`config.mk`:
```
export PLATFORM = asap7
export DESIGN_NAME = commit_trace_buffer
export DESIGN_NICKNAME = d
export VERILOG_FILES = /design/src/rtl/trace_pkg.sv /design/src/rtl/trace_fifo.sv /design/src/rtl/commit_trace_buffer.sv
export SDC_FILE = /design/constraint.sdc
export NUM_CORES = 1
export LEC_CHECK = 0
export BUFFER_PORTS_ARGS = -buffer_cell BUFx2_ASAP7_75t_R
export CORE_MARGIN = 1.5
export CORE_UTILIZATION = 50
export CORNER = BC
export CTS_BUF_LIST = BUFx8_ASAP7_75t_R BUFx16f_ASAP7_75t_R
export DETAILED_ROUTE_END_ITERATION = 10
export PLACE_DENSITY_LB_ADDON = 0.05
export SYNTH_ARGS = -nofsm -noshare
export SYNTH_HDL_FRONTEND = slang
export SYNTH_SLANG_ARGS = --single-unit
export TNS_END_PERCENT = 30
```
`constraint.sdc`:
```
# times in ps, capacitances in fF
create_clock -name clk -period 919 [get_ports clk]
set_input_delay 45.95 -clock clk [delete_from_list [all_inputs] [get_ports clk]]
set_output_delay 45.95 -clock clk [all_outputs]
set_load 2 [all_outputs]
```
`src/rtl/trace_pkg.sv`:
```
// Shared types for the commit trace buffer: FSM state encoding, default-width
// trace-entry layout and the drop-counter width.
package trace_pkg;

    localparam int unsigned DROP_CNT_W = 16;
    localparam int unsigned INST_W     = 32;

    // Field widths of the default configuration, used by trace_entry_t.
    localparam int unsigned DEF_PC_W   = 32;
    localparam int unsigned DEF_DATA_W = 32;
    localparam int unsigned DEF_REG_AW = 5;

    typedef enum logic [1:0] {
        ST_IDLE    = 2'd0,
        ST_ARMED   = 2'd1,
        ST_CAPTURE = 2'd2,
        ST_HALTED  = 2'd3
    } trace_state_e;

    typedef struct packed {
        logic [DEF_PC_W-1:0]   pc;
        logic [INST_W-1:0]     inst;
        logic                  wb_en;
        logic [DEF_REG_AW-1:0] wb_addr;
        logic [DEF_DATA_W-1:0] wb_data;
    } trace_entry_t;

endpackage

```
`src/rtl/trace_fifo.sv`:
```
// Entry storage and pointers for the commit trace buffer. A push into a full
// FIFO lands only if a pop happens the same cycle; otherwise it is flagged as dropped.
module trace_fifo #(
    parameter int unsigned WIDTH = 102,
    parameter int unsigned DEPTH = 16
) (
    input  logic                     clk,
    input  logic                     rst_n,
    input  logic                     clear_i,
    input  logic                     push_i,
    input  logic                     pop_i,
    input  logic [WIDTH-1:0]         wr_data_i,
    output logic [WIDTH-1:0]         rd_data_o,
    output logic [$clog2(DEPTH):0]   level_o,
    output logic                     drop_c_o
);

    localparam int unsigned AW = $clog2(DEPTH);
    localparam int unsigned LW = AW + 1;

    logic [WIDTH-1:0] mem [DEPTH];
    logic [AW-1:0]    wr_ptr_q, wr_ptr_d;
    logic [AW-1:0]    rd_ptr_q, rd_ptr_d;
    logic [LW-1:0]    level_q, level_d;
    logic             empty, full, wr_en, rd_en;

    assign empty    = (level_q == '0);
    assign full     = (level_q == LW'(DEPTH));
    assign rd_en    = pop_i & ~empty & ~clear_i;
    assign wr_en    = push_i & (~full | rd_en) & ~clear_i;
    assign drop_c_o = push_i & ~wr_en & ~clear_i;

    // Pointers wrap naturally because DEPTH is a power of two.
    always_comb begin
        wr_ptr_d = wr_ptr_q;
        rd_ptr_d = rd_ptr_q;
        level_d  = level_q;
        if (clear_i) begin
            wr_ptr_d = '0;
            rd_ptr_d = '0;
            level_d  = '0;
        end else begin
            if (wr_en) wr_ptr_d = wr_ptr_q + AW'(1);
            if (rd_en) rd_ptr_d = rd_ptr_q + AW'(1);
            level_d = level_q + LW'(wr_en) - LW'(rd_en);
        end
    end

    always_ff @(posedge clk or negedge rst_n) begin
        if (!rst_n) begin
            wr_ptr_q <= '0;
            rd_ptr_q <= '0;
            level_q  <= '0;
        end else begin
            wr_ptr_q <= wr_ptr_d;
            rd_ptr_q <= rd_ptr_d;
            level_q  <= level_d;
        end
    end

    // Storage carries no reset; empty gating keeps stale data off the output.
    always_ff @(posedge clk) begin
        if (wr_en) mem[wr_ptr_q] <= wr_data_i;
    end

    assign rd_data_o = empty ? '0 : mem[rd_ptr_q];
    assign level_o   = level_q;

endmodule

```
`src/rtl/commit_trace_buffer.sv`:
```
// Commit trace buffer: arms on request, captures retiring instructions into a FIFO,
// halts on an all-zero instruction. Optional PC trigger via TRACE_PC_TRIGGER_EN.
module commit_trace_buffer
    import trace_pkg::*;
#(
    parameter int unsigned PC_W   = 32,
    parameter int unsigned DATA_W = 32,
    parameter int unsigned DEPTH  = 16,
    parameter int unsigned REG_AW = 5
) (
    input  logic                              clk,
    input  logic                              rst,
    input  logic                              arm,
    input  logic                              clear,
    input  logic                              filter_wb,
    input  logic                              commit_valid,
    input  logic [PC_W-1:0]                   commit_pc,
    input  logic [31:0]                       commit_inst,
    input  logic                              wb_en,
    input  logic [REG_AW-1:0]                 wb_addr,
    input  logic [DATA_W-1:0]                 wb_data,
`ifdef TRACE_PC_TRIGGER_EN
    input  logic [PC_W-1:0]                   trig_pc,
`endif
    output logic                              rd_valid,
    input  logic                              rd_ready,
    output logic [PC_W+33+REG_AW+DATA_W-1:0]  rd_entry,
    output logic [$clog2(DEPTH):0]            level,
    output logic [15:0]                       drop_cnt,
    output logic                              halted
);

    localparam int unsigned ENTRY_W = PC_W + INST_W + 1 + REG_AW + DATA_W;

    trace_state_e            state_q, state_d;
    logic                    push, pop, drop_c;
    logic [DROP_CNT_W-1:0]   drop_q, drop_d;
    logic [ENTRY_W-1:0]      wr_entry;

    assign wr_entry = {commit_pc, commit_inst, wb_en, wb_addr, wb_data};
    assign pop      = rd_valid & rd_ready;

    // Next state and capture decision; clear overrides everything.
    always_comb begin
        state_d = state_q;
        push    = 1'b0;
        if (clear) begin
            state_d = ST_IDLE;
        end else begin
            case (state_q)
                ST_IDLE, ST_HALTED: begin
                    if (arm) state_d = ST_ARMED;
                end
                ST_ARMED: begin
`ifdef TRACE_PC_TRIGGER_EN
                    if (commit_valid && (commit_pc == trig_pc)) begin
                        state_d = ST_CAPTURE;
                        push    = 1'b1;
                    end
`else
                    state_d = ST_CAPTURE;
                    push    = commit_valid;
`endif
                end
                ST_CAPTURE: begin
                    if (commit_valid && (commit_inst == '0)) begin
                        state_d = ST_HALTED;
                    end else begin
                        push = commit_valid & (~filter_wb | wb_en);
                    end
                end
                default: state_d = ST_IDLE;
            endcase
        end
    end

    // Saturating count of entries lost to a full FIFO.
    always_comb begin
        drop_d = drop_q;
        if (clear) begin
            drop_d = '0;
        end else if (drop_c && (drop_q != '1)) begin
            drop_d = drop_q + DROP_CNT_W'(1);
        end
    end

    always_ff @(posedge clk or negedge rst) begin
        if (!rst) begin
            state_q <= ST_IDLE;
            drop_q  <= '0;
        end else begin
            state_q <= state_d;
            drop_q  <= drop_d;
        end
    end

    trace_fifo #(
        .WIDTH (ENTRY_W),
        .DEPTH (DEPTH)
    ) u_fifo (
        .clk       (clk),
        .rst_n     (rst),
        .clear_i   (clear),
        .push_i    (push),
        .pop_i     (pop),
        .wr_data_i (wr_entry),
        .rd_data_o (rd_entry),
        .level_o   (level),
        .drop_c_o  (drop_c)
    );

    assign rd_valid = (level != '0);
    assign drop_cnt = drop_q;
    assign halted   = (state_q == ST_HALTED);

endmodule

```
`asap7_excerpts/config.mk`:
```
# Some lines of asap7/config.mk
# The design's config.mk overrides what is set with ?=.
export DONT_USE_CELLS          = *x1p*_ASAP7* *xp*_ASAP7*
export DONT_USE_CELLS          += SDF* ICG*
export IO_PLACER_H             ?= M4
export IO_PLACER_V             ?= M5
export MIN_ROUTING_LAYER       ?= M2
export MIN_CLK_ROUTING_LAYER   ?= M4
export MAX_ROUTING_LAYER       ?= M7
```
`asap7_excerpts/tech.lef`:
```
# Some lines of asap7/lef/asap7_tech_1x_201209.lef
LAYER M2
  TYPE ROUTING ;
  DIRECTION HORIZONTAL ;
  WIDTH 0.018 ;
  PITCH 0.045 0.036 ;
END M2
LAYER M3
  TYPE ROUTING ;
  DIRECTION VERTICAL ;
  PITCH 0.036 ;
  WIDTH 0.018 ;
END M3
LAYER M4
  TYPE ROUTING ;
  DIRECTION HORIZONTAL ;
  PITCH 0.048 ;
  WIDTH 0.024 ;
END M4
LAYER M5
  TYPE ROUTING ;
  DIRECTION VERTICAL ;
  PITCH 0.048 ;
  WIDTH 0.024 ;
END M5
LAYER M6
  TYPE ROUTING ;
  DIRECTION HORIZONTAL ;
  PITCH 0.064 ;
  WIDTH 0.032 ;
END M6
LAYER M7
  TYPE ROUTING ;
  DIRECTION VERTICAL ;
  PITCH 0.064 ;
  WIDTH 0.032 ;
  TYPE ROUTING ;
  DIRECTION VERTICAL ;
END M7
# Some lines of asap7/lef/asap7sc7p5t_28_R_1x_220121a.lef
SITE asap7sc7p5t
  CLASS CORE ;
  SIZE 0.054 BY 0.270 ;
END asap7sc7p5t
```
`asap7_excerpts/setRC.tcl`:
```
# Some lines of asap7/setRC.tcl
# Resistance in kohm and capacitance in fF, per um of wire. Final timing uses extracted values instead.
set_layer_rc -layer M2 -resistance 4.62311E-02 -capacitance 1.84542E-01
set_layer_rc -layer M3 -resistance 3.63251E-02 -capacitance 1.53955E-01
set_layer_rc -layer M4 -resistance 2.03083E-02 -capacitance 1.89434E-01
set_layer_rc -layer M5 -resistance 1.93005E-02 -capacitance 1.71593E-01
set_layer_rc -layer M6 -resistance 1.18619E-02 -capacitance 1.76146E-01
set_layer_rc -layer M7 -resistance 1.25311E-02 -capacitance 1.47030E-01
set_wire_rc -signal -resistance 3.23151E-02 -capacitance 1.73323E-01
set_wire_rc -clock -resistance 5.13971E-02 -capacitance 1.44549E-01
```
`asap7_excerpts/cells.lib`:
```
/* An excerpt, not the whole library; the values are those that the flow read. It holds, for a
   selection of cell families, the type with the most instances after synthesis (run 1). Some cells
   of the worst setup path after synthesis (run 1) are included. Some of that path's arcs have their
   delay table, with only the index points near the path's slews and loads. Units and nominal
   conditions, the same in each file, are given once. Everything else is left out. */
/* asap7/lib/NLDM/asap7sc7p5t_AO_RVT_FF_nldm_211120.lib.gz */
library (asap7sc7p5t_AO_RVT_FF_nldm_211120) {
  delay_model : table_lookup;
  capacitive_load_unit (1,ff);
  leakage_power_unit : "1pW";
  time_unit : "1ps";
  voltage_unit : "1V";
  nom_temperature : 0;
  nom_voltage : 0.77;
  operating_conditions (PVT_0P77V_0C) {
    process : 1;
    temperature : 0;
    voltage : 0.77;
  }
  lu_table_template (delay_template_7x7_x1) {
    variable_1 : input_net_transition;
    variable_2 : total_output_net_capacitance;
  }
  cell (AO21x1_ASAP7_75t_R) {
    area : 0.08748;
    leakage_power () {
      value : 82.0151;
    }
    pin (Y) {
      direction : output;
      function : "(A1 * A2) + (B)";
      timing () {
        related_pin : "A2";
        timing_sense : positive_unate;
        timing_type : combinational;
        cell_fall (delay_template_7x7_x1) {
          index_1 ("10, 20, 40");
          index_2 ("1.44, 2.88");
          values ( \
            "17.0571, 20.8193", \
            "19.6835, 23.4778", \
            "23.4258, 27.2584" \
          );
        }
      }
    }
    pin (A1) {
      direction : input;
      capacitance : 0.620008;
      rise_capacitance : 0.620008;
      fall_capacitance : 0.611597;
    }
    pin (A2) {
      direction : input;
      capacitance : 0.634173;
      rise_capacitance : 0.634173;
      fall_capacitance : 0.634001;
    }
    pin (B) {
      direction : input;
      capacitance : 0.634463;
      rise_capacitance : 0.626818;
      fall_capacitance : 0.634463;
    }
  }
}
/* asap7/lib/NLDM/asap7sc7p5t_OA_RVT_FF_nldm_211120.lib.gz */
library (asap7sc7p5t_OA_RVT_FF_nldm_211120) {
  cell (OA21x2_ASAP7_75t_R) {
    area : 0.10206;
    leakage_power () {
      value : 118.393;
    }
    pin (Y) {
      direction : output;
      function : "(A1 * B) + (A2 * B)";
    }
    pin (A1) {
      direction : input;
      capacitance : 0.618357;
      rise_capacitance : 0.61012;
      fall_capacitance : 0.618357;
    }
    pin (A2) {
      direction : input;
      capacitance : 0.64849;
      rise_capacitance : 0.64849;
      fall_capacitance : 0.648421;
    }
    pin (B) {
      direction : input;
      capacitance : 0.636321;
      rise_capacitance : 0.636321;
      fall_capacitance : 0.629252;
    }
  }
}
/* asap7/lib/NLDM/asap7sc7p5t_SIMPLE_RVT_FF_nldm_211120.lib.gz */
library (asap7sc7p5t_SIMPLE_RVT_FF_nldm_250407) {
  lu_table_template (delay_template_7x7) {
    variable_1 : input_net_transition;
    variable_2 : total_output_net_capacitance;
  }
  cell (AND2x2_ASAP7_75t_R) {
    area : 0.08748;
    pin (Y) {
      direction : output;
      function : "(A * B)";
      timing () {
        related_pin : "B";
        timing_sense : positive_unate;
        timing_type : combinational;
        cell_rise (delay_template_7x7) {
          index_1 ("5, 10");
          index_2 ("1.44, 2.88");
          values ( \
            "14.5526, 17.064", \
            "16.0074, 18.5079" \
          );
        }
      }
    }
    pin (A) {
      direction : input;
      capacitance : 0.565527;
      rise_capacitance : 0.565527;
      fall_capacitance : 0.554236;
    }
    pin (B) {
      direction : input;
      capacitance : 0.577011;
      rise_capacitance : 0.576139;
      fall_capacitance : 0.577011;
    }
  }
  cell (NAND2x1_ASAP7_75t_R) {
    area : 0.08748;
    cell_leakage_power : 73.0228;
    leakage_power () {
      value : 73.0228;
    }
    pin (Y) {
      direction : output;
      function : "(!A) + (!B)";
      timing () {
        related_pin : "A";
        timing_sense : negative_unate;
        timing_type : combinational;
        cell_rise (delay_template_7x7) {
          index_1 ("10, 20, 40");
          index_2 ("0.72, 1.44, 2.88, 5.76");
          values ( \
            "9.39398, 11.4082, 15.3268, 23.0008", \
            "12.2943, 14.6909, 18.764, 26.4519", \
            "16.4925, 19.5726, 24.8797, 33.49" \
          );
        }
      }
    }
    pin (A) {
      direction : input;
      capacitance : 1.07898;
      rise_capacitance : 1.07898;
      fall_capacitance : 1.04531;
    }
    pin (B) {
      direction : input;
      capacitance : 1.08055;
      rise_capacitance : 1.07894;
      fall_capacitance : 1.08055;
    }
  }
  cell (OR4x1_ASAP7_75t_R) {
    area : 0.10206;
    pin (Y) {
      direction : output;
      function : "(A) + (B) + (C) + (D)";
      timing () {
        related_pin : "D";
        timing_sense : positive_unate;
        timing_type : combinational;
        cell_fall (delay_template_7x7) {
          index_1 ("5, 10");
          index_2 ("0.72, 1.44, 2.88");
          values ( \
            "25.4774, 28.3551, 33.0621", \
            "26.2724, 29.148, 33.85" \
          );
        }
      }
    }
    pin (A) {
      direction : input;
      capacitance : 0.65693;
      rise_capacitance : 0.65693;
      fall_capacitance : 0.65538;
    }
    pin (B) {
      direction : input;
      capacitance : 0.613645;
      rise_capacitance : 0.602144;
      fall_capacitance : 0.613645;
    }
    pin (C) {
      direction : input;
      capacitance : 0.612334;
      rise_capacitance : 0.599666;
      fall_capacitance : 0.612334;
    }
    pin (D) {
      direction : input;
      capacitance : 0.630443;
      rise_capacitance : 0.61667;
      fall_capacitance : 0.630443;
    }
  }
  cell (XNOR2x2_ASAP7_75t_R) {
    area : 0.16038;
    pin (Y) {
      direction : output;
      function : "(A * B) + (!A * !B)";
      timing () {
        related_pin : "B";
        timing_sense : non_unate;
        timing_type : combinational;
        cell_rise (delay_template_7x7) {
          index_1 ("5, 10, 20");
          index_2 ("1.44, 2.88");
          values ( \
            "20.2804, 22.5535", \
            "21.748, 24.0141", \
            "24.3823, 26.647" \
          );
        }
      }
    }
    pin (A) {
      direction : input;
      capacitance : 1.08224;
      rise_capacitance : 1.07583;
      fall_capacitance : 1.08224;
    }
    pin (B) {
      direction : input;
      capacitance : 1.01434;
      rise_capacitance : 1.01434;
      fall_capacitance : 0.918217;
    }
  }
}
/* asap7/lib/NLDM/asap7sc7p5t_SEQ_RVT_FF_nldm_220123.lib */
library (asap7sc7p5t_SEQ_RVT_FF_nldm_220123) {
  cell (DFFHQNx1_ASAP7_75t_R) {
    area : 0.2916;
    leakage_power () {
      value : 150.698;
    }
    pin (QN) {
      direction : output;
      function : "IQN";
    }
    pin (CLK) {
      direction : input;
      capacitance : 0.52201;
      rise_capacitance : 0.517449;
      fall_capacitance : 0.52201;
    }
    pin (D) {
      direction : input;
      capacitance : 0.62135;
      rise_capacitance : 0.62135;
      fall_capacitance : 0.619256;
    }
    ff (IQN,IQNN) {
      clocked_on : "CLK";
      next_state : "!D";
    }
  }
}
```
The excerpt's cells in the synthesized netlist (run 1)
instances and area
  cell type                      number  total area (µm²)
  DFFHQNx1                       1,632   475.891
  NAND2x1                        1,306   114.249
  OA21x2                         1,229   125.432
  AO21x1                         913     79.869
  AND2x2                         559     48.901
  OR4x1                          12      1.225
  XNOR2x2                        10      1.604
  types not in the excerpt (24)  3,327   295.026
  total                          8,988   1,142.197

Cell delays on the worst setup path before layout (run 1)
No wires, ideal clock.

start of the path
  path kind = input port to flip-flop
  input arrival = 46.0 ps

arc by arc
  cell type  arc       edge in and out  input slew (ps)  load (fF)  arc delay (ps)
  OR4x1      D -> Y    fall -> fall     0.0              0.56       24.0
  OR5x1      E -> Y    fall -> fall     9.1              0.56       31.5
  OR5x1      E -> Y    fall -> fall     10.5             2.37       38.9
  AO21x1     A2 -> Y   fall -> fall     20.0             2.46       22.4
  BUFx3      A -> Y    fall -> fall     15.5             8.61       22.2
  AND2x2     A -> Y    fall -> fall     17.4             4.28       23.1
  NAND2x1    A -> Y    fall -> rise     14.2             2.24       15.0
  FAx1       B -> CON  rise -> fall     19.6             2.37       23.3
  XNOR2x2    A -> Y    fall -> rise     34.5             1.01       25.4
  XNOR2x2    B -> Y    rise -> rise     8.3              0.58       19.9
  AND2x2     B -> Y    rise -> rise     6.8              0.62       13.7

at the end point
  arrival time = 305.2 ps
  required time = 904.4 ps
  path slack = 599.1 ps

==> run metrics, run 1 <==
fin. max-slew vios between 60 and 70; worst skew pair latency between 80 and 90 ps; ys async rst share 1.86%; CP Class flop to primary output; via count between 70000 and 80000; sequential area share after synthesis between 40% and 50%; DPL Wire Length 14.6 mm; share of layout cells above drive strength 1 38.9%; Startpoint Class flop; reg2reg path depth 8; compound-cell area share of the yosys netlist 27.0%; antenna cell count 0; CTS max path bufs 3; Routed WL about 28 mm; CP endpoint rd_entry[40]; die area between 2000 and 3000 um2; worst setup path startpoint u_fifo.rd_ptr_q[0]; f_max around 1600 MHz; endpoints failing hold 0; CP endpoint kind primary output; Core Region 2270 um2; CTS resizes 0; number of remaining DRC errors 0; flops & latches, synth 1663; wl on M2 roughly 12 mm; simple-gate share of the synthesized area around 22%; Hold Buf Count CTS between 300 and 400; Detail Route M4 WL 2.48 mm; R2R setup slack between 300 and 400 ps; Chip Width a little over 50 um; Total Routing Usage GR about an eighth; vias in the first global route 68524; Nets roughly 9000; cell leakage power between 0.8 and 0.9 uW; slew of the pin with the lowest slew margin 355 ps; yosys warns 1; main combinational cell family by area after synthesis compound AO/OA/AOI/OAI gates; htree depth 3; ys flop type DFFHQNx1; adder-cell area share of the yosys netlist less than 1%; outcome finished with violations; Worst VDD drop around 3.2 mV; 1st-pass router iterations 5; Worst EP arrival roughly 560 ps; post-synth cell types 31; CTS tree done; remaining antenna violation count after routing 0; clock buffer count from CTS 88; Syn Area/Cell between 0.1 and 0.15 um2; register area between 400 and 500 um2; cell area after synthesis ~1100 um2; largest net degree at the start of global routing roughly 130; gp weighted congestion between 0.5 and 0.6; CP required about 870 ps; clk sink count around 1700; Post-Route Skew between 10 and 15 ps; WL per Instance between 2 and 3 um; total congestion overflow 0; first-pass GRT wire length just over 40 mm; r2r startpoint u_fifo.wr_ptr_q[3]; M3 Routed Length around 13 mm; XOR/XNOR Fraction of Synth Area less than 1%; Tmin final between 600 and 700 ps; post-synthesis cell count ~9000; failing checks slew limit; Final Setup Violations 0; Starting Density approximately 50%; post-CTS setup buffers 0; TNS Setup 0 ps; Worst-path clk slew around 18 ps; hold crit path type primary input to flop; Die Span Y 50.8 um; Tcrit/Tclk final between 60% and 70%; PD cells between 6000 and 7000 nW/um2; headroom to the max-slew limit -10.8%; Max-cap violations 0; Port Buf Inserts 233; area delta synth->final 3.31%; vias per cell approximately 8.4; Final Power 8050 uW; CTS root buf BUFx16f; initial drt markers 1438; area of the multi-input gates between 500 and 600 um2; # IOs between 200 and 250; Filler Cells Inserted approximately 12000; RSZ-0062 raised after global routing no; Crit Reg-Reg Endpoint u_fifo.mem[9][58]; crit path max fanout ~120; # rows roughly 180
[worst max-delay path, cell delays in order, from the launching register on]
cell         delay (ps)
DFFASRHQNx1          76
BUFx6f               43
BUFx6f               48
AND2x2               55
AO21x1               16
OR2x2                16
OA211x2              27
OR3x1                22
INVx1                 7
OA21x2               15
BUFx2                15
[layer usage]
layer | vias up | global-route usage, % | part of all wire, %
M1 | 29569 | - | -
M2 | 44960 | 32.2 | 43
M3 | 4017 | 24.1 | 46
M4 | 315 | 2.53 | 9.0
M5 | 2 | 1.40 | 1.3
M6 | 0 | 0 | 0.0072
M7 | - | 0 | 0
[synth_stat cells (2+ instances only)]
cell type / n / area, um2
OR2x2: 104 / 9.10
AO21x1: 913 / 79.9
NOR3x1: 2 / 0.321
OR3x1: 288 / 25.2
AOI211x1: 2 / 0.350
AND5x2: 5 / 1.46
AND3x1: 80 / 7.00
AND5x1: 2 / 0.233
INVx1: 516 / 22.6
AND2x2: 559 / 48.9
BUFx3: 133 / 11.6
OAI21x1: 37 / 4.32
DFFHQNx1: 1632 / 476
BUFx4f: 6 / 0.700
AO21x2: 256 / 26.1
OA21x2: 1229 / 125
OR4x1: 12 / 1.22
AOI21x1: 106 / 12.4
BUFx2: 664 / 48.4
NAND2x1: 1306 / 114
NOR2x1: 521 / 45.6
OA211x2: 517 / 60.3
XNOR2x2: 10 / 1.60
OR5x1: 9 / 1.05
DFFASRHQNx1: 31 / 11.8
AND4x1: 9 / 0.919
BUFx6f: 35 / 5.10
[where the power goes]
group	switching, uW	total [uW]	internal (uW)
clock	1010	2050	1040
combinational	1220	2630	1410
sequential	204	3380	3170
total	2430	8050	5620
[sequential cells by signal, indices dropped and copies added, names as in the netlist]
signal           flops
drop_cnt            16
state_q              2
u_fifo.level_o       5
u_fifo.mem        1632
u_fifo.rd_ptr_q      4
u_fifo.wr_ptr_q      4
[metrics by stage]
| step | instance area (um2) | std cells | hold WS, ps | setup WS [ps] | util (%) |
|---|---|---|---|---|---|
| finish | 1180 | 9439 | 14.9 | 309 | 52.0 |
| global route | 1180 | 9439 | 9.51 | 307 | 52.0 |
| CTS | 1180 | 9439 | 0.0305 | 333 | 52.0 |
| detailed placement | 1120 | 8960 | 42.7 | 406 | 49.4 |
| global placement | 1120 | 8960 | 42.1 | 387 | 49.4 |
| floorplan | 1140 | 9018 | 29.0 | 599 | - |
[cells in the final DEF, fill, tap and decap left out, drive strengths merged]
| master | n |
|---|---|
| OR3 | 288 |
| TIEHI | 31 |
| AND2 | 559 |
| OA211 | 517 |
| NOR3 | 2 |
| BUF | 769 |
| OR5 | 9 |
| AO21 | 1169 |
| AOI21 | 106 |
| DFFHQN | 1632 |
| DFFASRHQN | 31 |
| AOI211 | 2 |
| AO33 | 1 |
| NAND2 | 1306 |
| AND5 | 7 |
| OAI21 | 37 |
| OR2 | 104 |
| OA21 | 1229 |
| OR4 | 12 |
| FA | 1 |
| AND3 | 80 |
| XNOR2 | 10 |
| XOR2 | 1 |
| INV | 565 |
| NOR2 | 521 |
| AND4 | 9 |
[how the worst min path moves through the flow]
stage | from | to | slack [ps] | cells after the start
3_3_place_gp | drop_cnt[15] | drop_cnt[15] | 42 | 1
5_1_grt | commit_pc[9] | u_fifo.mem[2][79] | 10 | 4
4_1_cts | commit_inst[10] | u_fifo.mem[12][48] | 0.03 | 3
3_5_place_dp | drop_cnt[15] | drop_cnt[15] | 43 | 1
6_report | wb_en | u_fifo.mem[4][37] | 15 | 3
2_1_floorplan | rst | drop_cnt[0] | 29 | 0
[logic make-up after synthesis]
family,count (synthesis)
fa+ha+maj,1
flops,1663
other cells,1
simple gates,2897
compound gates,3061
xor+xnor,11
buf+inv,1354
[cell type report]
cell class,instances,share of cell area (%)
Sequential cell,1663,41.3
Inverter,516,1.92
Clock inverter,49,0.271
Multi-Input combinational cell,5970,48.0
Clock buffer,110,2.80
Tie cell,31,0.115
Tap cell,441,1.09
Timing Repair Buffer,659,4.46
No activity file was read; power rests on OpenSTA's default activity.
==> run 2, diff against run 1 <==
- clock period: 919 -> 560 ps (I/O delays scaled with it)
==> run 2 against run 1 <==
The flow still finishes with violations (slew limit). Clock power increased by 67%. Combinational power increased by 65%. Sequential share of layout area down 0.93 points. Clock-buffer cell count grew 8. Final cell count rose by 3.2%. Critical path type unchanged. Largest power group unchanged.
==> run metrics, run 2 (synthesized netlist as in run 1, its figures left out) <==
headroom to the max-slew limit -4.10% (+6.7 points); Worst VDD drop 4.59 mV (+43%); via count 79678 (+1.0%); number of remaining DRC errors 0 (unchanged); Finished Layout Cells 9741 (+3.2%); CP endpoint kind primary output; outcome finished with violations; Worst-path clk slew 15 ps (-3 ps); Post-Route Skew 9.25 ps (-4.01 ps); RSZ-0062 raised after global routing no; area of the multi-input gates 567 um2 (unchanged); Routed WL 27.9 mm (+1.1%); DP Cell Count 9121 (+1.8%); max FFs per register 1632 (unchanged); Total Routing Usage GR 12.5% (+0.15 points); Filler Cells Inserted 11841 (+1.9%); vias per cell 8.18 (-2.1%); CTS root buf BUFx16f; CTS max path bufs 3 (unchanged); fin util 53.2% (+1.2 points); CP required 532 ps (-341 ps); Port Buf Inserts 233 (unchanged); Placement Setup Slack 115 ps (-291 ps); WL per Instance 2.87 um (-2.0%); reg2reg path depth 9 (+1); R2R setup slack 134 ps (-228 ps); Max-cap violations 0 (unchanged); antenna cell count 0 (unchanged); fin. max-slew vios 20 (-70%); Nets 9337 (+3.3%); Startpoint Class flop; # rows 176 (unchanged); htree depth 3 (unchanged); gp weighted congestion 0.552 (+1.0%); endpoints failing hold 0 (unchanged); CTS resizes 0 (unchanged); total congestion overflow 0 (unchanged); largest net degree at the start of global routing 98 (-22%); CTS tree done; # IOs 234 (unchanged); worst setup margin 59.7 ps (-249 ps); commonest non-fill, non-tap cell in the layout DFFHQNx1; Core Region 2270 um2 (unchanged); post-CTS setup buffers 0 (unchanged); 1st-pass router iterations 5 (unchanged); remaining antenna violation count after routing 0 (unchanged); r2r startpoint u_fifo.level_o[0]; TNS Setup 0 ps (unchanged); PD cells 11000 nW/um2 (+62%); most frequent cells in the layout DFFHQNx1, NAND2x1, OA21x2, AO21x1, BUFx2; worst setup path startpoint u_fifo.rd_ptr_q[1]; Die Span Y 50.8 um (unchanged); clk sink count 1663 (unchanged); crit path max fanout 94 (-20%); Crit Reg-Reg Endpoint u_fifo.mem[7][72]; f_max ~2000 MHz; CP Class flop to primary output; vias in the first global route 69736 (+1.8%); slew of the pin with the lowest slew margin 333 ps (-21.4 ps); worst skew pair latency 79 ps (-4 ps); Chip Width 50.8 um (unchanged); CP endpoint rd_entry[45]; initial drt markers 1397 (-2.9%); failing checks slew limit; Worst EP arrival 472 ps (-92 ps); Starting Density 50.4% (unchanged); Final Power 13300 uW (+65%); register area 488 um2 (unchanged); area delta synth->final 5.69%; die area 2580 um2 (unchanged); Tcrit/Tclk final ~89%; DPL Wire Length 16.3 mm (+12%); hold crit path type primary input to flop; Tmin final 500 ps; cell leakage power 0.893 uW (+4.1%); Largest Register u_fifo.mem; Final Setup Violations 0 (unchanged); clock buffer count from CTS 88 (unchanged); first-pass GRT wire length 41.2 mm (+1.2%); share of layout cells above drive strength 1 40.9% (+2.0 points)
run 2: how the worst min path moves through the flow:
stage                            start                 to  slack, ps  depth (start not counted)
final                      wb_data[30]  u_fifo.mem[4][30]         17                          5
after detailed placement  drop_cnt[15]       drop_cnt[15]         43                          1
after CTS                   wb_data[3]   u_fifo.mem[6][3]       0.01                          5
after global routing        wb_data[7]   u_fifo.mem[5][7]         11                          5
after floorplan                    rst        drop_cnt[0]         11                          0
after global placement    drop_cnt[15]       drop_cnt[15]         42                          1
run 2: area by class of cell:
class,instances,area share (%)
well taps,441,1.07
clock buffers,118,2.87
repair buffers,957,6.51
inverters,516,1.88
clock inverters,45,0.242
tie cells,31,0.112
multi-input cells,5970,46.9
flip-flops and latches,1663,40.4
run 2: worst max-delay path, cell delays in order, from the launching register on:
cell,delay [ps]
DFFASRHQNx1,63
BUFx6f,32
BUFx6f,50
OA211x2,58
OR3x1,21
OA211x2,28
OA21x2,20
BUFx2,17
run 2: report_power, final:
part	switching, uW	internal (uW)
logic	2020	2330
registers	335	5210
clock network	1650	1770
total	4010	9300
run 2: per-stage QoR:
| step | hold slack, ps | instance area (um2) |
|---|---|---|
| after floorplan | 11.1 | 1140 |
| after detailed placement | 42.5 | 1140 |
| final | 16.9 | 1210 |
| after global placement | 42.1 | 1140 |
| after global routing | 11.5 | 1210 |
| after CTS | 0.00960 | 1210 |
run 2: per-layer routing:
layer	routed length (um)	share of wire, %	vias up	global-route usage (%)
M7	0	0	-	0
M6	3	0.011	0	0
M5	338	1.2	2	1.32
M4	2390	8.5	300	2.25
M3	13300	48	3854	25.1
M2	11900	43	45354	32.0
M1	-	-	30168	-
run 2: repair_timing:
action | 4_1_cts | 5_1_grt
hold endpoints to repair | 1674 | 0
hold buffers | 457 | 0
setup endpoints to repair | 0 | 0
